==> config.mk <==
export PLATFORM = ihp-sg13g2
export DESIGN_NAME = riscv_load_store_unit
export DESIGN_NICKNAME = d
export VERILOG_FILES = /design/src/rtl/riscv_load_store_unit.sv
export SDC_FILE = /design/constraint.sdc
export NUM_CORES = 1
export LEC_CHECK = 0
export ABC_CLOCK_PERIOD_IN_PS = 1100
export BUFFER_PORTS_ARGS = -buffer_cell sg13g2_buf_2
export CAP_MARGIN = 20
export CORE_MARGIN = 30
export CORE_UTILIZATION = 48
export CTS_BUF_LIST = sg13g2_buf_8
export CTS_CLUSTER_SIZE = 4
export DETAILED_ROUTE_END_ITERATION = 8
export PLACE_DENSITY = 0.79
export SLEW_MARGIN = 10
export SYNTH_ARGS = -nofsm -noshare
export SYNTH_HDL_FRONTEND = slang
export SYNTH_SLANG_ARGS = --single-unit
export TNS_END_PERCENT = 30
==> constraint.sdc <==
create_clock -name clk -period 1.1 [get_ports clk]
set_input_delay 0.055 -clock clk [delete_from_list [all_inputs] [get_ports clk]]
set_output_delay 0.055 -clock clk [all_outputs]
set_load 0.02 [all_outputs]
==> src/rtl/riscv_load_store_unit.sv <==
// riscv_load_store_unit: RISC-V sub-word load/store adapter over a word-only data port.
// Ports: req_* handshake in, resp_* pulse out, mem_* word-aligned synchronous memory side.
module riscv_load_store_unit #(
  parameter logic [31:0] DATA_START_ADDRESS = 32'h00800000,
  parameter int          DATA_ADDR_BITS     = 13
) (
  input  logic        clk,
  input  logic        rst,
  input  logic        req_valid,
  output logic        req_ready,
  input  logic        req_write,
  input  logic [1:0]  req_size,
  input  logic        req_unsigned,
  input  logic [31:0] req_addr,
  input  logic [31:0] req_wdata,
  output logic        resp_valid,
  output logic        resp_error,
  output logic [31:0] resp_rdata,
  output logic [31:0] mem_addr,
  output logic        mem_read,
  output logic        mem_write,
  output logic [31:0] mem_wdata,
  input  logic [31:0] mem_rdata
);

  localparam logic [1:0] IDLE      = 2'd0;
  localparam logic [1:0] LOAD_DATA = 2'd1;
  localparam logic [1:0] RMW_MERGE = 2'd2;
  localparam logic [1:0] RESP      = 2'd3;

  localparam logic [1:0] SZ_B = 2'b00;
  localparam logic [1:0] SZ_H = 2'b01;
  localparam logic [1:0] SZ_W = 2'b10;

  logic [1:0]  state;
  logic [31:0] addr_q;
  logic [15:0] wdata_q;
  logic [1:0]  size_q;
  logic        uns_q;

  logic        accept;
  logic        in_range;
  logic        size_err;
  logic        req_err;
  logic        is_b;
  logic        is_h;
  logic        is_w;
  logic        need_rd;
  logic        is_sw;

  function automatic logic [31:0] load_ext(
    input logic [31:0] w,
    input logic [1:0]  sz,
    input logic [1:0]  off,
    input logic        uns
  );
    logic [7:0]  b;
    logic [15:0] h;
    logic [31:0] r;
    b = 8'(w >> {off, 3'b000});
    h = off[1] ? w[31:16] : w[15:0];
    r = w;
    unique case (sz)
      SZ_B: r = uns ? {24'b0, b}
                    : {{24{b[7]}}, b};
      SZ_H: r = uns ? {16'b0, h}
                    : {{16{h[15]}}, h};
      default: r = w;
    endcase
    return r;
  endfunction

  // Replace the addressed lane(s) of the old word with store data.
  function automatic logic [31:0] merge(
    input logic [31:0] w,
    input logic [15:0] d,
    input logic [1:0]  sz,
    input logic [1:0]  off
  );
    logic [31:0] m;
    logic [31:0] ds;
    if (sz == SZ_H) begin
      m  = off[1] ? 32'hFFFF0000 : 32'h0000FFFF;
      ds = {2{d}};
    end else begin
      m  = 32'h000000FF << {off, 3'b000};
      ds = {4{d[7:0]}};
    end
    return (w & ~m) | (ds & m);
  endfunction

  assign is_b = (req_size == SZ_B);
  assign is_h = (req_size == SZ_H);
  assign is_w = (req_size == SZ_W);

  assign in_range =
    req_addr[31:DATA_ADDR_BITS] ==
    DATA_START_ADDRESS[31:DATA_ADDR_BITS];

  always_comb begin
    size_err = 1'b1;
    unique case (1'b1)
      is_b:    size_err = 1'b0;
      is_h:    size_err = req_addr[0];
      is_w:    size_err = |req_addr[1:0];
      default: size_err = 1'b1;
    endcase
  end

  assign req_err   = size_err | ~in_range;
  assign req_ready = rst & (state == IDLE);
  assign accept    = req_valid & req_ready;
  assign is_sw     = req_write & is_w;
  // Loads and sub-word stores both start with a read.
  assign need_rd   = ~req_err & ~is_sw;

  always_comb begin
    mem_addr  = {addr_q[31:2], 2'b00};
    mem_read  = 1'b0;
    mem_write = 1'b0;
    mem_wdata = 32'h0;
    unique case (state)
      IDLE: begin
        mem_addr = {req_addr[31:2], 2'b00};
        if (req_valid && !req_err) begin
          if (is_sw) begin
            mem_write = 1'b1;
            mem_wdata = req_wdata;
          end else begin
            mem_read = 1'b1;
          end
        end
      end
      RMW_MERGE: begin
        mem_write = 1'b1;
        mem_wdata = merge(mem_rdata, wdata_q,
                          size_q, addr_q[1:0]);
      end
      default: ;
    endcase
    // Reset kills strobes in the same cycle.
    if (!rst) begin
      mem_read  = 1'b0;
      mem_write = 1'b0;
      mem_wdata = 32'h0;
    end
  end

  always_ff @(posedge clk or negedge rst) begin
    if (!rst) begin
      state      <= IDLE;
      addr_q     <= 32'h0;
      wdata_q    <= 16'h0;
      size_q     <= 2'b00;
      uns_q      <= 1'b0;
      resp_valid <= 1'b0;
      resp_error <= 1'b0;
      resp_rdata <= 32'h0;
    end else begin
      resp_valid <= 1'b0;
      unique case (state)
        IDLE: begin
          if (accept) begin
            addr_q  <= req_addr;
            wdata_q <= req_wdata[15:0];
            size_q  <= req_size;
            uns_q   <= req_unsigned;
            if (req_err) begin
              state      <= RESP;
              resp_valid <= 1'b1;
              resp_error <= 1'b1;
              resp_rdata <= 32'h0;
            end else if (is_sw) begin
              state      <= RESP;
              resp_valid <= 1'b1;
              resp_error <= 1'b0;
              resp_rdata <= 32'h0;
            end else if (need_rd && req_write) begin
              state <= RMW_MERGE;
            end else begin
              state <= LOAD_DATA;
            end
          end
        end
        LOAD_DATA: begin
          state      <= RESP;
          resp_valid <= 1'b1;
          resp_error <= 1'b0;
          resp_rdata <= load_ext(mem_rdata, size_q,
                                 addr_q[1:0], uns_q);
        end
        RMW_MERGE: begin
          state      <= RESP;
          resp_valid <= 1'b1;
          resp_error <= 1'b0;
          resp_rdata <= 32'h0;
        end
        RESP: begin
          state      <= IDLE;
          resp_error <= 1'b0;
          resp_rdata <= 32'h0;
        end
        default: state <= IDLE;
      endcase
    end
  end

endmodule

==> flow_summary.toml, run 1 <==
[cells_and_area]
area_growth_pct = 44.2
final_cells = 946
finalInstanceArea_sq_um = 14600
post-route-util = 0.701
final_nets = 1042
drive_gt1_frac = 0.413
diodes = 0

[hold_path]
min_path_type = "in2reg"
worstHoldPathCells = 2

[timing]
max_freq_ghz = 0.749
finalCriticalPeriod_ps = 1340
rsz0062_at_grt = "true"
worst_hold_slack_ps = 22.6
skew_ps = 6.86
timing.final.crit_share = 1.21
slew_viol_final = 0
setup_slack_ps = -235
fin_tns_setup_ps = -8030
final-setup-viol-count = 65
slew_headroom = 0.864
hold_violations = 0
drv_fanout = 1
tightest_slew_ps = 341

[critical_path]
cp_cell_sequence = "nand2b_2 -> buf_1 -> a21oi_2 -> buf_8 -> nor2_1 -> nor3_2 -> a21o_1 -> buf_8"
critPathMaxFanout = 5
critPathRequiredTime_ps = 1040
path_buf_inv = 3
ff2ff_path_depth = 7
crit_top_cell = "buf_8"
cp-end-kind = "output port"
critical_path_arrival_ps = 1280
critPathLaunchType = "register"
slowest_stage = "dfrbpq_2"
cpPeakStageDelay_ps = 180
crit_type = "reg2out"
worst-path-stages = 8
cp_top_family = "simple AND/OR/NAND/NOR gates"

[run_status]
violations = "fanout limit, setup timing"
status = "finished with violations"

[floorplanning]
row_count = 38
tapCellCount = 0
die_h_microns = 205
io_pins = 204
fp.coreArea_sq_um = 20800
dieArea_sq_um = 42100
start_util = 0.486
fp.dieW_microns = 205

[placed_design]
place.gp.congestion = 0.584
dp_hpwl_microns = 25500
dp_cells = 891
dpl_cell_area_sq_um = 12500
port_buffers = 201

[clock_network]
cts_tree = "built"
clk_latency_ps = 230
h-tree-depth = 4
cts.path.max_buffers = 2
cts-root-buf = "buf_8"
clock-sinks = 87
numCtsBuffers = 17
path_clk_slew_ps = 30

[detailed_routing]
drc = 0
wl_metal2_microns = 17600
wl_per_cell_microns = 35.0
wl_metal3_microns = 13300
num_vias = 5991
firstDrtPassIters = 4
drt_wl_total_microns = 33100
dr.max_layer_used = "Metal5"
antenna_left = 0
route.metal4.wl_microns = 2210
viasPerCell = 6.33
drtIter0Drc = 450

[global_routing]
antenna_found_initial = 0
grt_overflow = 0
grt_pass1_vias = 6053
grt_max_degree = 17
grt_pass1_wl_microns = 45800
grt_usage = 0.0978

[yosys]
ys_seq_area_frac = 0.421
synth_ff_type = "dfrbpq_1"
synthCells = 614
synth_cell_type_count = 33
synth-seq-cells = 87
syn_area_per_cell_sq_um = 16.5
syn_area_sq_um = 10100
ys.warnings.count = 1

[pwr]
peakVddDrop_uv = 10700
p_leak_uw = 0.535
power_density_nw_per_um2 = 1250

[flow_run]
cap_violations = 0
[layout make-up]
type | instances | area, sq um
inverter | 14 | 83.5
multi-input combinational | 458 | 5580
tie | 2 | 14.5
clock inverter | 9 | 49.0
timing repair buffer | 359 | 4200
sequential | 87 | 4270
clock buffer | 17 | 401
fill | 911 | 6220
[worst reg2reg max path: cells and delay by family, from the launching register on]
family	cells	stage delay [ps]
AO/OA/AOI/OAI	2	190
buffers and inverters	2	230
multiplexers	2	290
AND/OR/NAND/NOR	1	190
flip-flops	1	210
[layer usage]
layer   global-route usage  vias up
Metal5                   0        -
Metal2               0.256     2835
Metal4             0.00471        6
Metal3               0.143      305
Metal1                   -     2845
[layout by cell type, fill, tap and decap left out, types with 4 or more instances in the layout]
cell type,instances
nand3_1,4
nor2_2,16
nor4_2,4
buf_1,89
buf_4,9
a21o_1,40
inv_1,21
buf_8,82
nand2b_1,27
buf_2,192
nor2b_1,11
o21ai_1,69
a21oi_2,22
a21oi_1,10
nor3_2,18
a221oi_1,8
dfrbpq_2,5
dfrbpq_1,82
nand2_1,49
nor2_1,20
nand2_2,24
and2_1,19
mux2_1,94
mux2_2,6
[Yosys cell counts (all sizes together) (8+ instances only)]
cell,n,area (sq um)
inv,14,76.2
a21oi,32,318
dfrbpq,87,4260
mux2,100,1820
nand2b,28,254
a221oi,8,116
nor2,36,265
buf,54,610
a21o,41,521
nand2,73,533
o21ai,69,626
and2,21,191
nor2b,14,127
nor3,21,205
[kinds of logic after synthesis]
family,count (synthesis),synth area share
multiplexers,101,0.183
flip-flops,87,0.421
buffers and inverters,68,0.0677
AND/OR/NAND/NOR,207,0.171
AO/OA/AOI/OAI,150,0.156
other,1,0.000717
[per-stage QoR]
step                      setup slack [ps]  total power (uW)
after floorplan                      -54.2             11600
after global placement                -155             14000
after global routing                  -312             19100
final                                 -235             18300
after detailed placement              -233             14400
after CTS                             -208             17300
[what timing repair did]
item / 4_1_cts / 5_1_grt
hold buffers: 0 / 1
resized for setup: 116 / 85
hold endpoints to repair: 0 / 1
pin swaps: 43 / 39
endpoints found under the setup margin: 120 / 127
setup buffers: 24 / 10
[worst paths after layout]
check,start,endpoint,slack [ps]
worst max register to register,addr_q[0],resp_rdata[1],-130
max in group asynchronous,rst,addr_q[27],300
min in group asynchronous,rst,state[0],60
worst min register to register,resp_rdata[27],resp_rdata[27],300
worst max-delay path,size_q[1],mem_wdata[29],-240
worst min-delay path,req_wdata[6],wdata_q[6],20
[sequential cells by signal, indices dropped and copies added, names as in the netlist]
name	flops
addr_q	32
resp_error	1
resp_rdata	32
resp_valid	1
size_q	2
state	2
uns_q	1
wdata_q	16
[power breakdown]
group          internal (uW)  total [uW]  switching (uW)
clock network           1150        1990             843
logic                   4690        9320            4630
registers               6330        6950             621
total                  12200       18300            6100
Power figures use the tool's default switching activity.
==> run 2, diff against run 1 <==
--- a/config.mk
+++ b/config.mk
@@ -8,12 +8,15 @@
 export ABC_CLOCK_PERIOD_IN_PS = 1100
 export BUFFER_PORTS_ARGS = -buffer_cell sg13g2_buf_2
 export CAP_MARGIN = 20
+export CELL_PAD_IN_SITES_DETAIL_PLACEMENT = 0
+export CELL_PAD_IN_SITES_GLOBAL_PLACEMENT = 1
 export CORE_MARGIN = 30
-export CORE_UTILIZATION = 48
+export CORE_UTILIZATION = 37
 export CTS_BUF_LIST = sg13g2_buf_8
 export CTS_CLUSTER_SIZE = 4
 export DETAILED_ROUTE_END_ITERATION = 8
-export PLACE_DENSITY = 0.79
+export PLACE_DENSITY_LB_ADDON = 0.1
+export RECOVER_POWER = 100
 export SLEW_MARGIN = 10
 export SYNTH_ARGS = -nofsm -noshare
 export SYNTH_HDL_FRONTEND = slang
==> run 2 against run 1 <==
- the run still ends with fanout limit, setup timing unresolved
- core utilization is 14 points lower
- wire length is 3.8% lower
- clock-buffer cell count stayed put
- power is 1.9% lower
- register-to-register slack better by 40 ps
- non-clock buffer count is 30 higher
- critical path depth stayed put
- die area is 21% higher
- final cell count is 3.2% higher
- sequential share of layout area is 0.88 points lower
- maximum frequency is 1.7% higher
- highest routed layer is now Metal4
==> flow_summary.toml, run 2 (synthesis results as in run 1) <==
[run_status]
status = "finished with violations"
violations = "fanout limit, setup timing"

[detailed_routing]
wl_per_cell_microns = 32.7
firstDrtPassIters = 4
wl_metal2_microns = 16500
num_vias = 5568
drc = 0
viasPerCell = 5.70
drtIter0Drc = 251
route.metal4.wl_microns = 265
wl_metal3_microns = 15100
drt_wl_total_microns = 31900
antenna_left = 0

[floorplanning]
io_pins = 204
tapCellCount = 0
die_h_microns = 225
fp.coreArea_sq_um = 26800
fp.dieW_microns = 225
row_count = 43
start_util = 0.377
dieArea_sq_um = 50800

[clock_network]
cts-root-buf = "buf_8"
cts.path.max_buffers = 2
numCtsBuffers = 17
cts_tree = "built"
h-tree-depth = 4
clk_latency_ps = 240
path_clk_slew_ps = 30
clock-sinks = 87

[global_routing]
grt_max_degree = 17
grt_pass1_wl_microns = 45300
antenna_found_initial = 0
grt_usage = 0.0804
grt_pass1_vias = 5948
grt_overflow = 0

[timing]
max_freq_ghz = 0.761
slew_headroom = 0.904
finalCriticalPeriod_ps = 1310
tightest_slew_ps = 240
rsz0062_at_grt = "true"
slew_viol_final = 0
setup_slack_ps = -213
timing.final.crit_share = 1.19
drv_fanout = 1
final-setup-viol-count = 116
skew_ps = 10.0
hold_violations = 0

[critical_path]
critPathMaxFanout = 7
path_buf_inv = 3
cp-end-kind = "output port"
critPathLaunchType = "register"
cp_cell_sequence = "nand2b_1 -> buf_8 -> buf_16 -> mux2_1 -> nor2_1 -> nor3_2 -> a21o_1 -> buf_8"
critical_path_arrival_ps = 1260
ff2ff_path_depth = 9
crit_type = "reg2out"
r2r_start = "state[0]"
critPathRequiredTime_ps = 1040
r2r_slack_ps = -90
cp-endpoint = "mem_wdata[14]"
rr_endpoint = "addr_q[19]"
startpoint = "size_q[0]"
slowest_stage = "dfrbpq_2"
worst-path-stages = 8
crit_top_cell = "buf_8"
cp_top_family = "buffers and inverters"
cpPeakStageDelay_ps = 200

[cells_and_area]
post-route-util = 0.561
drive_gt1_frac = 0.353
diodes = 0
reg_top3 = "addr_q (32), resp_rdata (32), wdata_q (16)"
final_common_cell = "buf_2"
final_nets = 1072
most-common-layout-cells = "154 x buf_2, 131 x buf_1, 98 x mux2_1, 83 x dfrbpq_1, 79 x buf_8"
fillCellCount = 1507
area_growth_pct = 48.6

[hold_path]
min_path_type = "in2reg"

[pwr]
peakVddDrop_uv = 25300
p_leak_uw = 0.862
power_density_nw_per_um2 = 1190

[placed_design]
dp_hpwl_microns = 26000
place.gp.congestion = 0.579
post-place-ws_ps = -236
port_buffers = 201

[flow_run]
cap_violations = 0
run 2: per-stage QoR:
step / setup TNS [ps] / hold slack, ps / std cells / area (sq um) / total power, uW
floorplan: -535 / 152 / 615 / 10200 / 11600
global placement: -9060 / 249 / 904 / 12800 / 14400
detailed placement: -13020 / 256 / 904 / 12800 / 14500
CTS: -9220 / 0.288 / 951 / 14200 / 17400
global route: -21060 / 4.26 / 976 / 15000 / 18900
finish: -10000 / 27.3 / 976 / 15000 / 17900
run 2: how the worst min path moves through the flow:
stage | start | endpoint | depth (start not counted)
finish | req_addr[9] | addr_q[9] | 2
global route | req_wdata[0] | wdata_q[0] | 2
CTS | req_wdata[0] | wdata_q[0] | 2
detailed placement | req_unsigned | uns_q | 2
global placement | req_unsigned | uns_q | 2
floorplan | rst | addr_q[0] | 0
run 2: what timing repair did:
item	CTS	global route
endpoints found under the setup margin	114	134
hold buffers	13	10
cloned	0	0
endpoints found under the hold margin	13	10
setup buffers	8	16
resized for setup	87	81
pin swaps	32	30
run 2: power by group:
group / total [uW] / internal, uW / switching [uW]
logic: 8980 / 4640 / 4340
registers: 6910 / 6330 / 586
clock network: 2030 / 1150 / 884
run 2: layer usage:
layer,track usage,share of wire,vias to the layer above
Metal4,0,0.0083,0
Metal1,-,-,2905
Metal2,0.185,0.52,2613
Metal5,0,0,-
Metal3,0.141,0.47,50
run 2: final cells by class:
cell class                      count  area (sq um)  area share
Timing Repair Buffer              389          4710       0.313
Inverter                           14          78.0     0.00518
Clock inverter                      9          49.0     0.00326
Multi-Input combinational cell    458          5530       0.367
Tie cell                            2          14.5    0.000965
Clock buffer                       17           401      0.0266
Sequential cell                    87          4270       0.284
==> run 3, diff against run 2 <==
--- a/config.mk
+++ b/config.mk
@@ -12,7 +12,6 @@
 export CELL_PAD_IN_SITES_GLOBAL_PLACEMENT = 1
 export CORE_MARGIN = 30
 export CORE_UTILIZATION = 37
-export CTS_BUF_LIST = sg13g2_buf_8
 export CTS_CLUSTER_SIZE = 4
 export DETAILED_ROUTE_END_ITERATION = 8
 export PLACE_DENSITY_LB_ADDON = 0.1
==> run 3 against run 2 <==
- the run still ends with fanout limit, setup timing unresolved
- core utilization grew 0.76 points
- hold slack improved by 5.6 ps
- sequential power about the same
- clock skew up 1.2 ps
- clock power grew 61%
- flip-flop and latch count unchanged
- non-clock buffer count rose by 4
- clock-buffer cell count is the same
- first-iteration DRC count is 24% higher
- worst setup slack worse by 59 ps
- via count fell by 0.18%
- critical path type unchanged
- critical endpoint is now mem_wdata[10]
- largest cell class unchanged
- largest power group unchanged
- highest routed layer unchanged
==> flow_summary.toml, run 3 (synthesis results as in run 1) <==
[timing]
slew_headroom = 0.904
rsz0062_at_grt = "true"
tightest_slew_ps = 241
skew_ps = 11.2
max_freq_ghz = 0.729
final-setup-viol-count = 130
setup_slack_ps = -272
finalCriticalPeriod_ps = 1370
timing.final.crit_share = 1.25
drv_fanout = 1
slew_viol_final = 0
hold_violations = 0

[global_routing]
grt_max_degree = 17
grt_usage = 0.0809
grt_overflow = 0
grt_pass1_wl_microns = 45500
grt_pass1_vias = 5999
antenna_found_initial = 0

[floorplanning]
tapCellCount = 0
row_count = 43
io_pins = 204
fp.coreArea_sq_um = 26800
start_util = 0.377
die_h_microns = 225
fp.dieW_microns = 225
dieArea_sq_um = 50800

[clock_network]
cts_tree = "built"
path_clk_slew_ps = 30
cts.path.max_buffers = 2
numCtsBuffers = 17
clock-sinks = 87
cts-root-buf = "buf_8"
h-tree-depth = 4
clk_latency_ps = 300

[pwr]
p_leak_uw = 0.858
power_density_nw_per_um2 = 1240
peakVddDrop_uv = 10700

[critical_path]
slowest_stage = "dfrbpq_2"
crit_top_cell = "buf_8"
critical_path_arrival_ps = 1320
critPathRequiredTime_ps = 1040
cp_cell_sequence = "nand2b_1 -> buf_8 -> a21oi_2 -> buf_1 -> nor2_2 -> nor3_2 -> a21o_1 -> buf_8"
path_buf_inv = 3
critPathLaunchType = "register"
cp-end-kind = "output port"
cpPeakStageDelay_ps = 200
crit_type = "reg2out"
cp_top_family = "buffers and inverters"
critPathMaxFanout = 7

[detailed_routing]
drtIter0Drc = 312
antenna_left = 0
viasPerCell = 5.67
firstDrtPassIters = 4
wl_metal3_microns = 15000
num_vias = 5558
wl_per_cell_microns = 32.2
wl_metal2_microns = 16200
drt_wl_total_microns = 31600
drc = 0
route.metal4.wl_microns = 408

[cells_and_area]
most-common-layout-cells = "154 x buf_2, 129 x buf_1, 98 x mux2_1, 83 x dfrbpq_1, 69 x o21ai_1"
fillCellCount = 1479
final_common_cell = "buf_2"
multi_input_area_sq_um = 5430
diodes = 0
final_nets = 1076
final_cells = 980
drive_gt1_frac = 0.323
regArea_sq_um = 4270
area_growth_pct = 50.6
reg_top3 = "addr_q (32), resp_rdata (32), wdata_q (16)"
post-route-util = 0.568

[hold_path]
min_path_type = "in2reg"

[placed_design]
place.gp.congestion = 0.579
dp_hpwl_microns = 26000
port_buffers = 201
dp_cells = 904

[run_status]
status = "finished with violations"
violations = "fanout limit, setup timing"

[flow_run]
cap_violations = 0
-- run 3: cell count changes in the layout (fill, tap and decap cells not counted), moves of 2 or more --
cell / previous run / this run
buf_8: 79 / 62
nand2_1: 48 / 62
nand2_2: 25 / 11
buf_16: 8 / 20
dlygate4sd3_1: 23 / 31
nor2_1: 23 / 31
nor2_2: 13 / 5
a21oi_1: 10 / 15
a21oi_2: 22 / 17
buf_4: 11 / 14
buf_1: 131 / 129
-- run 3: path summary, 6_finish.rpt --
kind / slack, ps / startpoint / cells after the start / endpoint
max in group asynchronous: 270 / rst / 4 / addr_q[12]
hold reg to reg: 290 / addr_q[24] / 2 / addr_q[24]
setup reg to reg: -100 / state[0] / 9 / addr_q[19]
min in group asynchronous: 240 / rst / 2 / addr_q[18]
setup / recovery: -270 / size_q[0] / 8 / mem_wdata[10]
hold / removal: 30 / req_addr[28] / 3 / addr_q[28]
-- run 3: repair_timing --
item                                    4_1_cts  5_1_grt
pin swaps                                    28       20
endpoints found under the setup margin      106      123
hold endpoints to repair                     30        1
resized for setup                            67       63
hold buffers                                 30        1
setup buffers                                 7       12
-- run 3: final cells by class --
type	instances	share of cell area
Tie cell	2	0.000952
Sequential cell	87	0.280
Multi-Input combinational cell	458	0.356
Clock inverter	9	0.00321
Inverter	14	0.00511
Clock buffer	17	0.0491
Timing Repair Buffer	393	0.306
-- run 3: worst min-delay path, delay by kind of cell --
kind	cells	cell delay, ps
buffers and inverters	2	140
multiplexers	1	110
-- run 3: stage by stage --
stage	total power [uW]	area (sq um)	TNS [ps]	worst slack, ps	hold WS (ps)
floorplan	11600	10200	-535	-54.2	152
detailed placement	14500	12800	-13020	-236	256
finish	18900	15300	-14050	-272	32.8
global placement	14400	12800	-9060	-186	249
global route	19900	15300	-26970	-346	5.21
CTS	18600	14700	-13080	-262	7.44
-- run 3: metal layers --
metal | up-vias | global-route usage | part of all wire
Metal1 | 2915 | - | -
Metal2 | 2592 | 0.185 | 0.51
Metal3 | 51 | 0.142 | 0.48
Metal4 | 0 | 0 | 0.013
Metal5 | - | 0 | 0
-- run 3: where the power goes --
part / internal [uW] / total [uW] / switching [uW]
Combinational: 4550 / 8760 / 4210
Sequential: 6330 / 6920 / 586
Clock: 2200 / 3260 / 1050
Total: 13100 / 18900 / 5850
